$ cat config.mk
export PLATFORM = asap7
export DESIGN_NAME = seven_seg_scanner
export DESIGN_NICKNAME = d
export VERILOG_FILES = /design/src/rtl/seven_seg_scanner_pkg.sv /design/src/rtl/seven_seg_scanner_seven_segments.sv /design/src/rtl/seven_seg_scanner.sv
export SDC_FILE = /design/constraint.sdc
export NUM_CORES = 1
export LEC_CHECK = 0
export BUFFER_PORTS_ARGS = -buffer_cell BUFx2_ASAP7_75t_R
export CAP_MARGIN = 20
export CORE_UTILIZATION = 25
export CORNER = WC
export CTS_CLUSTER_SIZE = 24
export DETAILED_ROUTE_END_ITERATION = 12
export SLEW_MARGIN = 0
export SYNTH_ARGS = -nofsm -noshare
export SYNTH_HDL_FRONTEND = slang
export SYNTH_HIERARCHICAL = 1
export SYNTH_MINIMUM_KEEP_SIZE = 0
export SYNTH_SLANG_ARGS = --single-unit
export TNS_END_PERCENT = 30
$ cat constraint.sdc
# times in ps, capacitances in fF
create_clock -name clk -period 470 [get_ports clk]
set_input_delay 23.5 -clock clk [delete_from_list [all_inputs] [get_ports clk]]
set_output_delay 23.5 -clock clk [all_outputs]
set_load 1 [all_outputs]
$ cat src/rtl/seven_seg_scanner_pkg.sv
// Shared definitions for the multiplexed seven-segment scanner: digit width,
// dark segment pattern and the per-cycle scan phase.
package seven_seg_scanner_pkg;

  localparam int         BCD_W   = 4;
  localparam logic [6:0] SEG_OFF = 7'h7F;

  typedef enum logic [1:0] {
    ST_OFF,
    ST_GUARD,
    ST_DRIVE
  } scan_state_e;

endpackage

$ cat src/rtl/seven_seg_scanner_seven_segments.sv
// Combinational BCD to active-low {a,b,c,d,e,f,g} decoder; codes A-F show "0".
module sevenSegments
  import seven_seg_scanner_pkg::*;
(
  input  logic [BCD_W-1:0] bcd,
  output logic [6:0]       dec
);

  always_comb begin
    case (bcd)
      4'd0:    dec = 7'b0000001;
      4'd1:    dec = 7'b1001111;
      4'd2:    dec = 7'b0010010;
      4'd3:    dec = 7'b0000110;
      4'd4:    dec = 7'b1001100;
      4'd5:    dec = 7'b0100100;
      4'd6:    dec = 7'b0100000;
      4'd7:    dec = 7'b0001111;
      4'd8:    dec = 7'b0000000;
      4'd9:    dec = 7'b0000100;
      default: dec = 7'b0000001;
    endcase
  end

endmodule

$ cat src/rtl/seven_seg_scanner.sv
// Time-multiplexed common-anode display driver with frame-aligned value
// updates, per-slot guard time and optional leading-zero blanking.
module seven_seg_scanner
  import seven_seg_scanner_pkg::*;
#(
  parameter int NUM_DIGITS = 4,
  parameter int DIV        = 50000,
  parameter int BLANK_CYC  = 16,
  parameter bit LZB_EN     = 1'b1
) (
  input  logic                        clk,
  input  logic                        rst_n,
  input  logic                        enable,
  input  logic                        load,
  input  logic [BCD_W*NUM_DIGITS-1:0] value,
  output logic                        ready,
  output logic [NUM_DIGITS-1:0]       an_n,
  output logic [6:0]                  seg_n,
  output logic [2:0]                  digit_idx,
  output logic                        frame_tick
);

  localparam int CNT_W = $clog2(DIV);
  localparam int IDX_W = (NUM_DIGITS > 1) ? $clog2(NUM_DIGITS) : 1;

  localparam logic [CNT_W-1:0] CNT_LAST  = CNT_W'(DIV - 1);
  localparam logic [CNT_W-1:0] CNT_DRIVE = CNT_W'(BLANK_CYC);
  localparam logic [IDX_W-1:0] IDX_LAST  = IDX_W'(NUM_DIGITS - 1);

  typedef logic [NUM_DIGITS-1:0][BCD_W-1:0] digits_t;

  digits_t               pend_q, disp_q;
  logic                  pend_valid_q;
  logic                  accept, transfer;
  logic [CNT_W-1:0]      cnt_q, cnt_d;
  logic [IDX_W-1:0]      idx_q, idx_d;
  scan_state_e           state;
  logic [NUM_DIGITS-1:0] blank;
  logic                  upper_nz;
  logic [6:0]            dec_seg;
  logic [NUM_DIGITS-1:0] an_n_d, an_n_q;
  logic [6:0]            seg_n_d, seg_n_q;
  logic [2:0]            idx_out_d, idx_out_q;
  logic                  tick_d, tick_q;

  // Pending can only be refilled once it has drained, so accept and transfer
  // never coincide; the displayed value changes only during a guard phase.
  assign accept   = load && !pend_valid_q;
  assign transfer = pend_valid_q && (tick_q || !enable);

  // NOTE: the value registers are small and must come up blank, so they are
  // reset like any other state rather than left to power-up contents.
  always_ff @(posedge clk or negedge rst_n) begin
    if (!rst_n) begin
      pend_q       <= '0;
      disp_q       <= '0;
      pend_valid_q <= 1'b0;
    end else begin
      // NOTE: sequential state uses <= so every flop samples pre-edge values.
      if (accept) begin
        pend_q       <= value;
        pend_valid_q <= 1'b1;
      end else if (transfer) begin
        disp_q       <= pend_q;
        pend_valid_q <= 1'b0;
      end
    end
  end

  // A digit is blank when it and every digit above it are zero.
  always_comb begin
    blank    = '0;
    upper_nz = 1'b0;
    // NOTE: upper_nz is a running OR, so blocking = is required inside the loop.
    for (int i = NUM_DIGITS - 1; i >= 1; i--) begin
      upper_nz = upper_nz | (disp_q[i] != '0);
      blank[i] = LZB_EN && !upper_nz;
    end
  end

  sevenSegments u_dec (
    .bcd (disp_q[idx_q]),
    .dec (dec_seg)
  );

  always_comb begin
    // NOTE: every output gets a default first so no path infers a latch.
    state     = ST_OFF;
    cnt_d     = '0;
    idx_d     = '0;
    an_n_d    = '1;
    seg_n_d   = SEG_OFF;
    idx_out_d = '0;
    tick_d    = 1'b0;
    if (enable) begin
      state = (cnt_q < CNT_DRIVE) ? ST_GUARD : ST_DRIVE;
    end
    if (state != ST_OFF) begin
      idx_out_d = 3'(idx_q);
      tick_d    = (idx_q == IDX_LAST) && (cnt_q == CNT_LAST);
      if (cnt_q == CNT_LAST) begin
        idx_d = (idx_q == IDX_LAST) ? '0 : idx_q + 1'b1;
      end else begin
        cnt_d = cnt_q + 1'b1;
        idx_d = idx_q;
      end
    end
    if (state == ST_DRIVE && !blank[idx_q]) begin
      an_n_d[idx_q] = 1'b0;
      seg_n_d       = dec_seg;
    end
  end

  always_ff @(posedge clk or negedge rst_n) begin
    if (!rst_n) begin
      cnt_q     <= '0;
      idx_q     <= '0;
      an_n_q    <= '1;
      seg_n_q   <= SEG_OFF;
      idx_out_q <= '0;
      tick_q    <= 1'b0;
    end else begin
      cnt_q     <= cnt_d;
      idx_q     <= idx_d;
      an_n_q    <= an_n_d;
      seg_n_q   <= seg_n_d;
      idx_out_q <= idx_out_d;
      tick_q    <= tick_d;
    end
  end

  assign ready      = !pend_valid_q;
  assign an_n       = an_n_q;
  assign seg_n      = seg_n_q;
  assign digit_idx  = idx_out_q;
  assign frame_tick = tick_q;

endmodule

==> results by stage, run 1 <==
Routing:
- The count of antenna-violating nets left after detailed routing is 0.
- The total iterations of the first detailed-routing run is 3.
- The remaining design rule violation count is 0.
- The detailed router placed about 3,000 vias in this run.
- The detailed router finished its first iteration with 37 violations.
- The total wire length after detailed routing is around 790 µm.
- After detailed routing, the average wire length per cell comes to about 1.4 µm.
- Using the TritonRoute via totals, the vias-per-cell ratio works out to roughly 5.5.

Cells and area:
- The post-synthesis to final-layout area growth is 27.04%.
- The number of antenna diodes in the final layout is 0.
- After the flow finishes, the layout carries non-filler instances totaling about 550.
- After the last flow step, the layout net total stands at between 400 and 500.
- The fraction of final layout cells with drive strength greater than 1 is between 30% and 40%.
- The end-of-flow core utilization is about a third.

Die:
- The die span in y is about 16 µm.
- The die is ~16 µm wide.
- 36 I/O pins were placed.
- The floorplan has between 40 and 50 rows.
- The initial cell density of the core is between 20 and 30%.
- The area enclosed by the die boundary is 241.2 µm².
- The core region is approximately 180 µm².

Logic synthesis:
- In this run, distinct cell masters in the synthesized netlist total 35.
- For this run, the register share of the synthesized area comes to a little over half.
- The most area-hungry cell type in the Yosys netlist is DFFASRHQNx1.
- The commonest cells after synthesis are DFFASRHQNx1 (65), INVx1 (31), AO21x1 (25), NOR2x1 (20), NAND2x1 (19).
- In the post-synthesis netlist, the biggest area contributors are DFFASRHQNx1 (54%), AO21x1 (4.8%), NOR2x1 (3.8%).
- The most used flip-flop cell after synthesis is DFFASRHQNx1.
- After synthesis, the mean cell area works out to ~0.15 µm².
- During synthesis, Yosys emitted a total of 33 warnings.
- DFFASRHQNx1 is the most common cell in the netlist.
- After synthesis the netlist holds a flip-flop and latch count of between 60 and 70.
- After synthesis, the share of flip-flops with an asynchronous set or reset is 100.0%.
- The cell area after synthesis is approximately 46 µm².
- The share of synthesized area in the top cell type comes to between 50% and 60%.
- The count of mapped cells out of synthesis is approximately 300.

Critical path:
- The number of cells on the worst reg-to-reg path is 8.
- The worst register-to-register path ends at seg_n[4].
- The startpoint identified for the worst register-to-register timing path is idx_q[1].
- The critical setup path kind is reg2reg.
- The worst-case register-to-register setup slack is approximately 24 ps.
- The worst setup path is captured at a register.
- The worst setup path is launched from a register.
- For the worst setup path, the data required time is approximately 540 ps.
- The highest net fanout along the worst path is 19.
- STA puts the critical path data arrival time at slightly above 500 ps.

Flow run:
- The max-capacitance violation count is 0.

Clock tree:
- In this run, post-CTS repair resized a total of 0 instances.
- The clock transition at the registers of the reported paths is ~36 ps.
- The total clock buffers created by CTS is 9.
- The root buffer cell chosen for the clock tree is BUFx4.
- The total number of clock tree sinks is 65.
- The TritonCTS clock tree is built.
- The number of setup buffers added after CTS is 0.
- The source-to-sink clock delay at the later pin of the worst-skew pair is 95 ps.
- The clock passes through at most 2 buffers.
- The number of H-tree branching levels is 3.
- The count of hold buffers inserted by post-cts repair is 39.

Global route:
- The total congestion overflow after global routing is 0.
- The number of global-route vias before repair is between 2,000 and 3,000.
- The first-pass GRT wire length is 1.318 mm.
- The maximum number of pins on one net before global-route repair is 36.
- The total global-route track usage is under 10%.

Placement:
- Including well taps, the total number of placed cells is approximately 490.
- The global placer's final weighted congestion is just over 0.5.
- Summed over all nets, the half-perimeter wirelength after detailed placement is between 500 and 600 µm.
- The number of input and output port buffers inserted is 34.

Timing:
- The slew at the pin with the worst max-slew slack is approximately 230 ps.
- For the final database, setup skew stands at 6.459 ps.
- Setup violations remaining at the end of the flow were counted as 0.
- Headroom to the max-slew limit came out at between 20% and 30%.
- The number of hold violations in the final report came to 0.
- The final max-slew violation count is 0.
- The sum of negative setup slack is 0 ps.
- Setup repair after global routing left no endpoint under its margin.
- Dividing the final minimum period by the clock period gives a little over nine tenths.
- The upper clock frequency limit is roughly 2200 MHz.
- The shortest period the worst path allows is approximately 450 ps.

Pwr:
- VDD sags by at most about 1.5 mV.
- The leakage power is roughly 550 nW.
- Dividing total power by cell area gives a power density of 5365 nW/µm².

Min path:
- The worst hold path class is in2async.

Status:
- The flow ran to the end, and the final reports show no timing, DRC or antenna violations.
[area by class of cell]
class / count / area, µm²
clock buffers: 10 / 1.094
clock inverters: 6 / 0.8311
fillers: 868 / 120.4
inverters: 32 / 1.414
multi-input cells: 180 / 17.93
flip-flops and latches: 65 / 24.64
well taps: 98 / 2.858
tie cells: 66 / 2.887
repair buffers: 88 / 6.503
[cell families after synthesis]
group	after synthesis	share of synthesized area [%]
AO/OA/AOI/OAI	69	15.67
XOR/XNOR	5	1.783
adder cells (fa/ha/maj)	1	0.2866
buffers and inverters	51	6.879
flip-flops	65	53.82
other	2	0.1911
AND/OR/NAND/NOR	105	21.37
[layout by cell type (no fill, tap or decap), types with 2 or more instances in the layout]
cell	n
OR4x1	4
AND3x1	7
INVx6	2
AOI21x1	12
AND4x1	6
NAND2x1	19
OAI21x1	8
AO21x1	23
XOR2x2	3
AO22x1	2
OA21x2	14
BUFx2	86
NOR2x1	20
OR5x1	4
TIEHIx1	65
OR3x1	10
OR2x2	9
DFFASRHQNx1	65
INVx1	31
AO21x2	2
AND3x2	4
INVx3	2
AND5x1	2
BUFx4	9
OA211x2	6
AND2x2	16
[where the power goes]
| group | switching (W) | internal [W] | leakage [nW] |
|---|---|---|---|
| clock network | 0.0000530 | 0.0000393 | 28.6 |
| logic | 0.0000378 | 0.0000415 | 366 |
| registers | 0.0000145 | 0.000125 | 154 |
| total | 0.000105 | 0.000206 | 548 |
[worst max path at each step]
stage / startpoint / endpoint / slack [ps] / cells past startpoint
2_1_floorplan: idx_q[1] / seg_n[0] / 6 / 9
3_3_place_gp: idx_q[1] / seg_n[4] / 37 / 8
3_5_place_dp: idx_q[1] / seg_n[4] / 32 / 8
4_1_cts: idx_q[1] / seg_n[4] / 24 / 8
5_1_grt: idx_q[1] / seg_n[4] / 10 / 8
6_report: idx_q[1] / seg_n[4] / 24 / 8
[state kept, by name, indices dropped and copies added (netlist names)]
signal and cells:
cnt_q 16, disp_q 16, pend_q 16, seg_n 7
an_n 4, digit_idx 2, idx_q 2, frame_tick 1
pend_valid_q 1
[worst max-delay path: stages, from the launching register on]
cell         delay [ps]
DFFASRHQNx1         103
BUFx6f               49
NAND2x1              16
OA211x2              53
AO21x1               48
BUFx2                46
OR4x1                57
INVx1                15
OR2x2                27
[through the flow]
step / total power (W) / hold WS [ps] / setup WS, ps / cell area (µm²)
final: 0.0003120 / 3.604 / 23.79 / 58.16
after global routing: 0.0003246 / 0.2941 / 10.47 / 58.16
after CTS: 0.0003133 / 3.515 / 24.38 / 58.01
after detailed placement: 0.0002184 / 60.10 / 31.67 / 53.25
after global placement: 0.0002174 / 59.57 / 36.88 / 53.25
after floorplan: 0.0002079 / -19.34 / 6.285 / 48.70
[per-layer routing]
metal | up-vias | wire (µm) | track usage [%]
M7 | - | 0 | 0
M6 | 0 | 0 | 0
M5 | 0 | 24 | 1.478
M4 | 23 | 61 | 2.247
M3 | 112 | 362 | 7.632
M2 | 1656 | 340 | 9.619
M1 | 1209 | - | -
Power figures use the tool's default switching activity.
==> run 2: changes to the inputs <==
--- a/config.mk
+++ b/config.mk
@@ -11,6 +11,8 @@
 export CORNER = WC
 export CTS_CLUSTER_SIZE = 24
 export DETAILED_ROUTE_END_ITERATION = 12
+export MAX_ROUTING_LAYER = M5
+export PLACE_DENSITY = 0.52
 export SLEW_MARGIN = 0
 export SYNTH_ARGS = -nofsm -noshare
 export SYNTH_HDL_FRONTEND = slang
==> results by stage, run 2 (same netlist as run 1, synthesis figures left out) <==
Die:
- The standard-cell row count is 49 (unchanged).
- The die span in y was 15.53 µm (unchanged).
- The area of the core region is 178.6 µm² (unchanged).
- The area enclosed by the die boundary is 241.2 µm² (unchanged).
- The top-level port count is 36 (unchanged).
- The die width was 15.53 µm (unchanged).
- The initial cell density of the core is 25.63% (unchanged).

Timing:
- The total of endpoints with negative setup slack in the final report is 0 (unchanged).
- The clock skew is 5.656 ps (was 6.459 ps).
- The final max-slew violation count is 0 (unchanged).
- The upper clock frequency limit is 2248 MHz (was 2241 MHz).
- The final period utilization is 94.66% (was 94.94%).
- The normalized max-slew margin is 30.77% (was 28.57%).
- The sum of negative setup slack is 0 ps (unchanged).
- The shortest period the worst path allows was 444.9 ps (was 446.2 ps).
- RSZ-0062 raised after global routing: false (unchanged).
- The number of hold violations in the final report was 0 (unchanged).
- The slew at the pin with the worst max-slew slack is 221.5 ps (was 228.6 ps).

Routing:
- The routed length per placed instance is 1.500 µm (was 1.444 µm).
- The starting DRC count in detailed routing is 93 (was 37).
- The via total after detailed routing is 2,963 (was 3,000).
- The count of antenna-violating nets left after detailed routing is 0 (unchanged).
- The topmost layer with routed signal wires is M5 (unchanged).
- The wire length the detailed router placed on M2 came to 362 µm (was 340 µm).
- The remaining design rule violation count was 0 (unchanged).
- The total iterations of the first detailed-routing run is 3 (unchanged).
- The total wire length after detailed routing is 816 µm (was 787 µm).
- The M4 wirelength from detailed routing is 49 µm (was 61 µm).
- The post-detailed-route via-to-cell ratio is 5.447 (was 5.505).
- The M3 layer wire length in the routed design is 378 µm (was 362 µm).

Clock tree:
- The total number of clock tree sinks is 65 (unchanged).
- The deepest clock path buffer count came to 2 (unchanged).
- The clock transition at the registers of the reported paths is 37 ps (was 36 ps).
- The total clock buffers created by CTS is 9 (unchanged).
- The number of H-tree branching levels was 3 (unchanged).
- The number of setup buffers added after CTS is 0 (unchanged).
- The TritonCTS clock tree is built (unchanged).
- The library cell used as clock root buffer is BUFx4 (unchanged).
- The source-to-sink clock delay at the later pin of the worst-skew pair is 93 ps (was 95 ps).
- The number of gates given a new drive strength after cts is 0 (unchanged).

Cells and area:
- The post-synthesis to final-layout area growth came to 26.91% (was 27.04%).
- The leading cell type in the layout, fill and taps excluded is BUFx2 (unchanged).
- The count of antenna diodes in the layout came to 0 (unchanged).
- The flip-flop and latch area is 24.64 µm² (unchanged).
- Largest registers: cnt_q: 16 flops, disp_q: 16 flops, pend_q: 16 flops (unchanged).
- The fraction of final layout cells with drive strength greater than 1 is 36.55% (was 36.69%).
- The number of nets in the finished design is 461 (was 462).
- The fill cell total of the finished layout is 856 (was 868).
- Top library cells by usage in the layout, fill and taps aside: BUFx2 (84), DFFASRHQNx1 (65), TIEHIx1 (65) (was BUFx2 (86), DFFASRHQNx1 (65), TIEHIx1 (65)).
- The number of standard cells in the layout, taps in and fillers out is 544 (was 545).
- The multi-input combinational cell area was 17.93 µm² (unchanged).

Pwr:
- The leakage power was 547.3 nW (was 548.3 nW).
- The power density normalized to cell area is 5382 nW/µm² (was 5365 nW/µm²).
- The maximum vdd drop is 1.320 mV (was 1.523 mV).

Status:
- Result of the run: completed (unchanged).

Critical path:
- Critical path cell sequence: BUFx6f > NAND2x1 > OA211x2 > AO21x1 > BUFx2 > OR4x1 > INVx1 > OR2x2 (unchanged).
- The element type at the critical path end is a register (unchanged).
- The path depth of the worst reg2reg path is 8 (unchanged).
- The required time at the endpoint of the critical path is 535 ps (about the same).
- The critical setup path kind is reg2reg (unchanged).
- The highest net fanout along the worst path came to 19 (unchanged).
- The worst-case register-to-register setup slack is 25 ps (was 24 ps).
- The launch instance of the worst register-to-register path is idx_q[1] (unchanged).
- The cell at the slowest stage of the critical path is DFFASRHQNx1 (unchanged).
- The largest incremental delay on the critical path is 104 ps (was 103 ps).
- The startpoint of the most critical setup path is idx_q[1] (unchanged).
- The arrival time of the worst setup path is 510 ps (was 512 ps).
- The terminus of the critical flop-to-flop path is seg_n[4] (unchanged).
- The kind of start point of the critical path is a register (unchanged).

Placement:
- The cell count after placement was 485 (was 488).
- The global placer's final weighted congestion is 0.5283 (was 0.5032).
- The number of input and output port buffers inserted came to 34 (unchanged).
- The sum of net half-perimeters after detailed placement is 574.5 µm (was 569.4 µm).

Min path:
- The worst hold path class is in2async (unchanged).

Flow run:
- The max-capacitance violation count is 0 (unchanged).

Global route:
- The total congestion overflow after global routing came to 0 (unchanged).
- The maximum number of pins on one net before global-route repair is 33 (was 36).
- The number of global-route vias before repair is 2,791 (was 2,875).
- The total global-route track usage is 5.746% (was 4.241%).
- The first-pass GRT wire length is 1.364 mm (was 1.318 mm).
[run 2: changes by cell type in the layout (fill, tap and decap cells not counted)]
cell / previous run / this run
BUFx2: 86 / 84
INVx3: 2 / 0
INVx4: 0 / 2
INVx5: 1 / 3
INVx6: 2 / 0
BUFx10: 0 / 1
BUFx3: 1 / 2
BUFx8: 1 / 0
CKINVDCx5p33: 0 / 1
CKINVDCx6p67: 1 / 0
[run 2: worst max-delay path: cells and delay by family (launching register included)]
kind	cells	cell delay (ps)
simple gates	3	101
compound gates	2	100
buf+inv	3	109
flops	1	104
[run 2: per-layer routing]
metal / track usage, % / vias to the layer above
M7: - / -
M6: - / 0
M5: 1.965 / 0
M4: 1.520 / 24
M3: 7.956 / 96
M2: 10.37 / 1637
M1: - / 1206
[run 2: where the power goes]
part | switching (W) | internal [W]
clock network | 0.0000529 | 0.0000402
registers | 0.0000145 | 0.000125
logic | 0.0000377 | 0.0000415
total | 0.000105 | 0.000207
[run 2: stage by stage]
stage          hold WS (ps)  area, µm²  utilization (%)  total power (W)  setup WS [ps]
6_report              4.918      58.10            32.53        0.0003127          25.08
5_1_grt              0.2461      58.10            32.53        0.0003266          10.94
4_1_cts               2.297      57.81            32.37        0.0003156          24.88
3_5_place_dp          60.07      53.04            29.70        0.0002185          30.95
3_3_place_gp          59.61      53.04            29.70        0.0002178          34.89
2_1_floorplan        -19.34      48.70                -        0.0002079          6.285
[run 2: timing repair]
action | CTS | global route
hold buffers | 39 | 4
endpoints found under the setup margin | 0 | 0
endpoints found under the hold margin | 67 | 4
[run 2: area by class of cell]
type | count | area share [%]
tie | 66 | 4.969
multi-input combinational | 180 | 30.87
tap | 98 | 4.918
inverter | 32 | 2.434
sequential | 65 | 42.41
clock inverter | 6 | 1.380
clock buffer | 10 | 1.932
timing repair buffer | 87 | 11.09
[run 2: how the worst max path moves through the flow]
stage	slack, ps	end	cells past startpoint
3_3_place_gp	35	seg_n[4]	8
4_1_cts	25	seg_n[4]	8
3_5_place_dp	31	seg_n[4]	8
2_1_floorplan	6	seg_n[0]	9
6_report	25	seg_n[4]	8
5_1_grt	11	seg_n[4]	8
==> run 3: changes to the inputs <==
--- a/config.mk
+++ b/config.mk
@@ -7,12 +7,14 @@
 export LEC_CHECK = 0
 export BUFFER_PORTS_ARGS = -buffer_cell BUFx2_ASAP7_75t_R
 export CAP_MARGIN = 20
+export CELL_PAD_IN_SITES_DETAIL_PLACEMENT = 2
+export CELL_PAD_IN_SITES_GLOBAL_PLACEMENT = 2
 export CORE_UTILIZATION = 25
 export CORNER = WC
 export CTS_CLUSTER_SIZE = 24
 export DETAILED_ROUTE_END_ITERATION = 12
 export MAX_ROUTING_LAYER = M5
-export PLACE_DENSITY = 0.52
+export PLACE_DENSITY = 0.65
 export SLEW_MARGIN = 0
 export SYNTH_ARGS = -nofsm -noshare
 export SYNTH_HDL_FRONTEND = slang
==> results by stage, run 3 (same netlist as run 1, synthesis figures left out) <==
Status:
- Result of the run: completed (unchanged).

Clock tree:
- The number of setup buffers added after CTS came to 0 (unchanged).
- The deepest clock path buffer count is 2 (unchanged).
- The source-to-sink clock delay at the later pin of the worst-skew pair is 91 ps (was 93 ps).
- The library cell used as clock root buffer is BUFx4 (unchanged).
- The total clock buffers created by CTS is 9 (unchanged).
- The TritonCTS clock tree is built (unchanged).
- The number of H-tree branching levels came to 3 (unchanged).
- The clock transition at the registers of the reported paths came to 35 ps (was 37 ps).
- The total number of clock tree sinks is 65 (unchanged).

Pwr:
- The combinational share of power is 26.1% (was 25.4%).
- The maximum vdd drop is 1.313 mV (was 1.320 mV).
- The internal power summed over all cells is 0.0002059 W (was 0.0002071 W).
- The overall power after layout is 0.0003071 W (was 0.0003127 W).
- The sequential share of power was 45.7% (was 44.8%).
- The switching power summed over all nets is 0.0001006 W (was 0.0001051 W).
- The net switching fraction of the power came to 32.75% (was 33.60%).
- The leakage power is 545.1 nW (was 547.3 nW).
- The power density normalized to cell area is 5317 nW/µm² (was 5382 nW/µm²).
- The share of power burned in the clock network came to 28.2% (was 29.8%).

Routing:
- The via total after detailed routing is 3,052 (was 2,963).
- The starting DRC count in detailed routing is 74 (was 93).
- The total iterations of the first detailed-routing run came to 2 (was 3).
- The total wire length after detailed routing was 895 µm (was 816 µm).
- The post-detailed-route via-to-cell ratio is 5.610 (was 5.447).
- The count of antenna-violating nets left after detailed routing came to 0 (unchanged).
- The routed length per placed instance is 1.645 µm (was 1.500 µm).
- The remaining design rule violation count is 0 (unchanged).

Critical path:
- The launch instance of the worst register-to-register path is idx_q[1] (unchanged).
- The element type at the critical path end is a register (unchanged).
- The terminus of the critical flop-to-flop path is seg_n[4] (unchanged).
- The worst-case register-to-register setup slack came to 26 ps (was 25 ps).
- The path depth of the worst reg2reg path came to 8 (unchanged).
- The highest net fanout along the worst path is 19 (unchanged).
- The critical setup path kind is reg2reg (unchanged).
- The required time at the endpoint of the critical path is 533 ps (was 535 ps).
- The arrival time of the worst setup path is 507 ps (was 510 ps).
- The kind of start point of the critical path was a register (unchanged).

Cells and area:
- The fraction of final layout cells with drive strength greater than 1 was 36.55% (unchanged).
- The final standard cell area without fillers is 57.75 µm² (was 58.10 µm²).
- The fill cell total of the finished layout is 989 (was 856).
- The count of antenna diodes in the layout is 0 (unchanged).
- Top library cells by usage in the layout, fill and taps aside: BUFx2 (86), DFFASRHQNx1 (65), TIEHIx1 (65) (was BUFx2 (84), DFFASRHQNx1 (65), TIEHIx1 (65)).
- Largest registers: cnt_q: 16 flops, disp_q: 16 flops, pend_q: 16 flops (unchanged).
- The number of nets in the finished design is 461 (unchanged).
- The leading cell type in the layout, fill and taps excluded is BUFx2 (unchanged).
- The post-synthesis to final-layout area growth is 26.15% (was 26.91%).

Global route:
- The total congestion overflow after global routing is 0 (unchanged).
- The global routing usage on M4 came to 1.746% (was 1.520%).
- The total global-route track usage was 6.257% (was 5.746%).
- The routing usage on M3 is 9.039% (was 7.956%).
- The number of global-route vias before repair came to 3,103 (was 2,791).
- The first-pass GRT wire length is 1.496 mm (was 1.364 mm).
- The maximum number of pins on one net before global-route repair is 33 (unchanged).
- The global routing usage on M2 is 11.29% (was 10.37%).
- The highest-utilization routing layer at the global route stage was M2 (unchanged).

Die:
- The area enclosed by the die boundary is 241.2 µm² (unchanged).
- The top-level port count is 36 (unchanged).
- The die span in y was 15.53 µm (unchanged).
- The area of the core region is 178.6 µm² (unchanged).
- The initial cell density of the core was 25.63% (unchanged).
- The standard-cell row count came to 49 (unchanged).
- The die width came to 15.53 µm (unchanged).

Timing:
- The upper clock frequency limit is 2250 MHz (was 2248 MHz).
- The clock skew is 5.883 ps (was 5.656 ps).
- The total of endpoints with negative setup slack in the final report is 0 (unchanged).
- The normalized max-slew margin is 30.02% (was 30.77%).
- RSZ-0062 raised after global routing: false (unchanged).
- The slew at the pin with the worst max-slew slack is 223.9 ps (was 221.5 ps).
- The sum of negative setup slack is 0 ps (unchanged).
- The worst-case hold slack is 9.576 ps (was 4.918 ps).
- The number of hold violations in the final report was 0 (unchanged).
- The final max-slew violation count is 0 (unchanged).
- The shortest period the worst path allows was 444.4 ps (was 444.9 ps).
- The final period utilization was 94.55% (was 94.66%).

Min path:
- The number of stages on the worst hold path is 4.
- The worst hold path class is in2reg (was in2async).
- The startpoint of the tightest hold check path is value[7].
- The worst hold endpoint is pend_q[7].

Placement:
- The area after detailed placement is 53.33 µm² (was 53.04 µm²).
- The number of input and output port buffers inserted was 34 (unchanged).
- The global placer's final weighted congestion is 0.5257 (was 0.5283).
- The sum of net half-perimeters after detailed placement is 620.5 µm (was 574.5 µm).

Flow run:
- The max-capacitance violation count is 0 (unchanged).
-- run 3: metal layers --
layer | wire length, µm | vias to the layer above
M6 | 0 | 0
M7 | 0 | -
M1 | - | 1206
M5 | 22 | 0
M3 | 417 | 93
M4 | 49 | 23
M2 | 406 | 1730
-- run 3: worst max-delay path by stage --
stage	slack [ps]	startpoint	cells past startpoint	endpoint
floorplan	6	idx_q[1]	9	seg_n[0]
CTS	25	idx_q[1]	8	seg_n[4]
global route	12	idx_q[1]	8	seg_n[4]
global placement	35	idx_q[1]	8	seg_n[4]
finish	26	idx_q[1]	8	seg_n[4]
detailed placement	31	idx_q[1]	8	seg_n[4]
-- run 3: power groups by stage --
stage	Sequential, W	Combinational (W)	Clock, W
final	0.000140	0.0000802	0.0000866
after global routing	0.000142	0.0000860	0.0000929
after CTS	0.000141	0.0000808	0.0000885
after detailed placement	0.000143	0.0000765	0
after global placement	0.000143	0.0000753	0
after floorplan	0.000141	0.0000669	0
-- run 3: timing repair --
item	4_1_cts	5_1_grt
hold buffers	38	1
resized for setup	0	0
hold endpoints to repair	55	1
-- run 3: per-stage QoR --
stage          cells  utilization (%)  worst slack (ps)
5_1_grt          544            32.33             12.48
2_1_floorplan    362                -             6.285
4_1_cts          543            32.29             25.20
3_3_place_gp     489            29.86             34.76
6_report         544            32.33             25.59
3_5_place_dp     489            29.86             30.85
-- run 3: final cells by class --
type                       count  area (µm²)  share of cell area (%)
timing repair buffer          87       6.444                   11.16
clock inverter                 4      0.3353                  0.5807
multi-input combinational    180       17.93                   31.05
sequential                    65       24.64                   42.67
clock buffer                  12       1.239                   2.146
tap                           98       2.858                   4.948
inverter                      32       1.414                   2.449
tie                           66       2.887                   4.999
-- run 3: worst max-delay path, cell delays in order, from the launching register on --
cell and delay, ps:
DFFASRHQNx1 102, BUFx6f 50, NAND2x1 17, OA211x2 53
AO21x1 48, BUFx2 46, OR4x1 57, INVx1 15
OR2x2 27
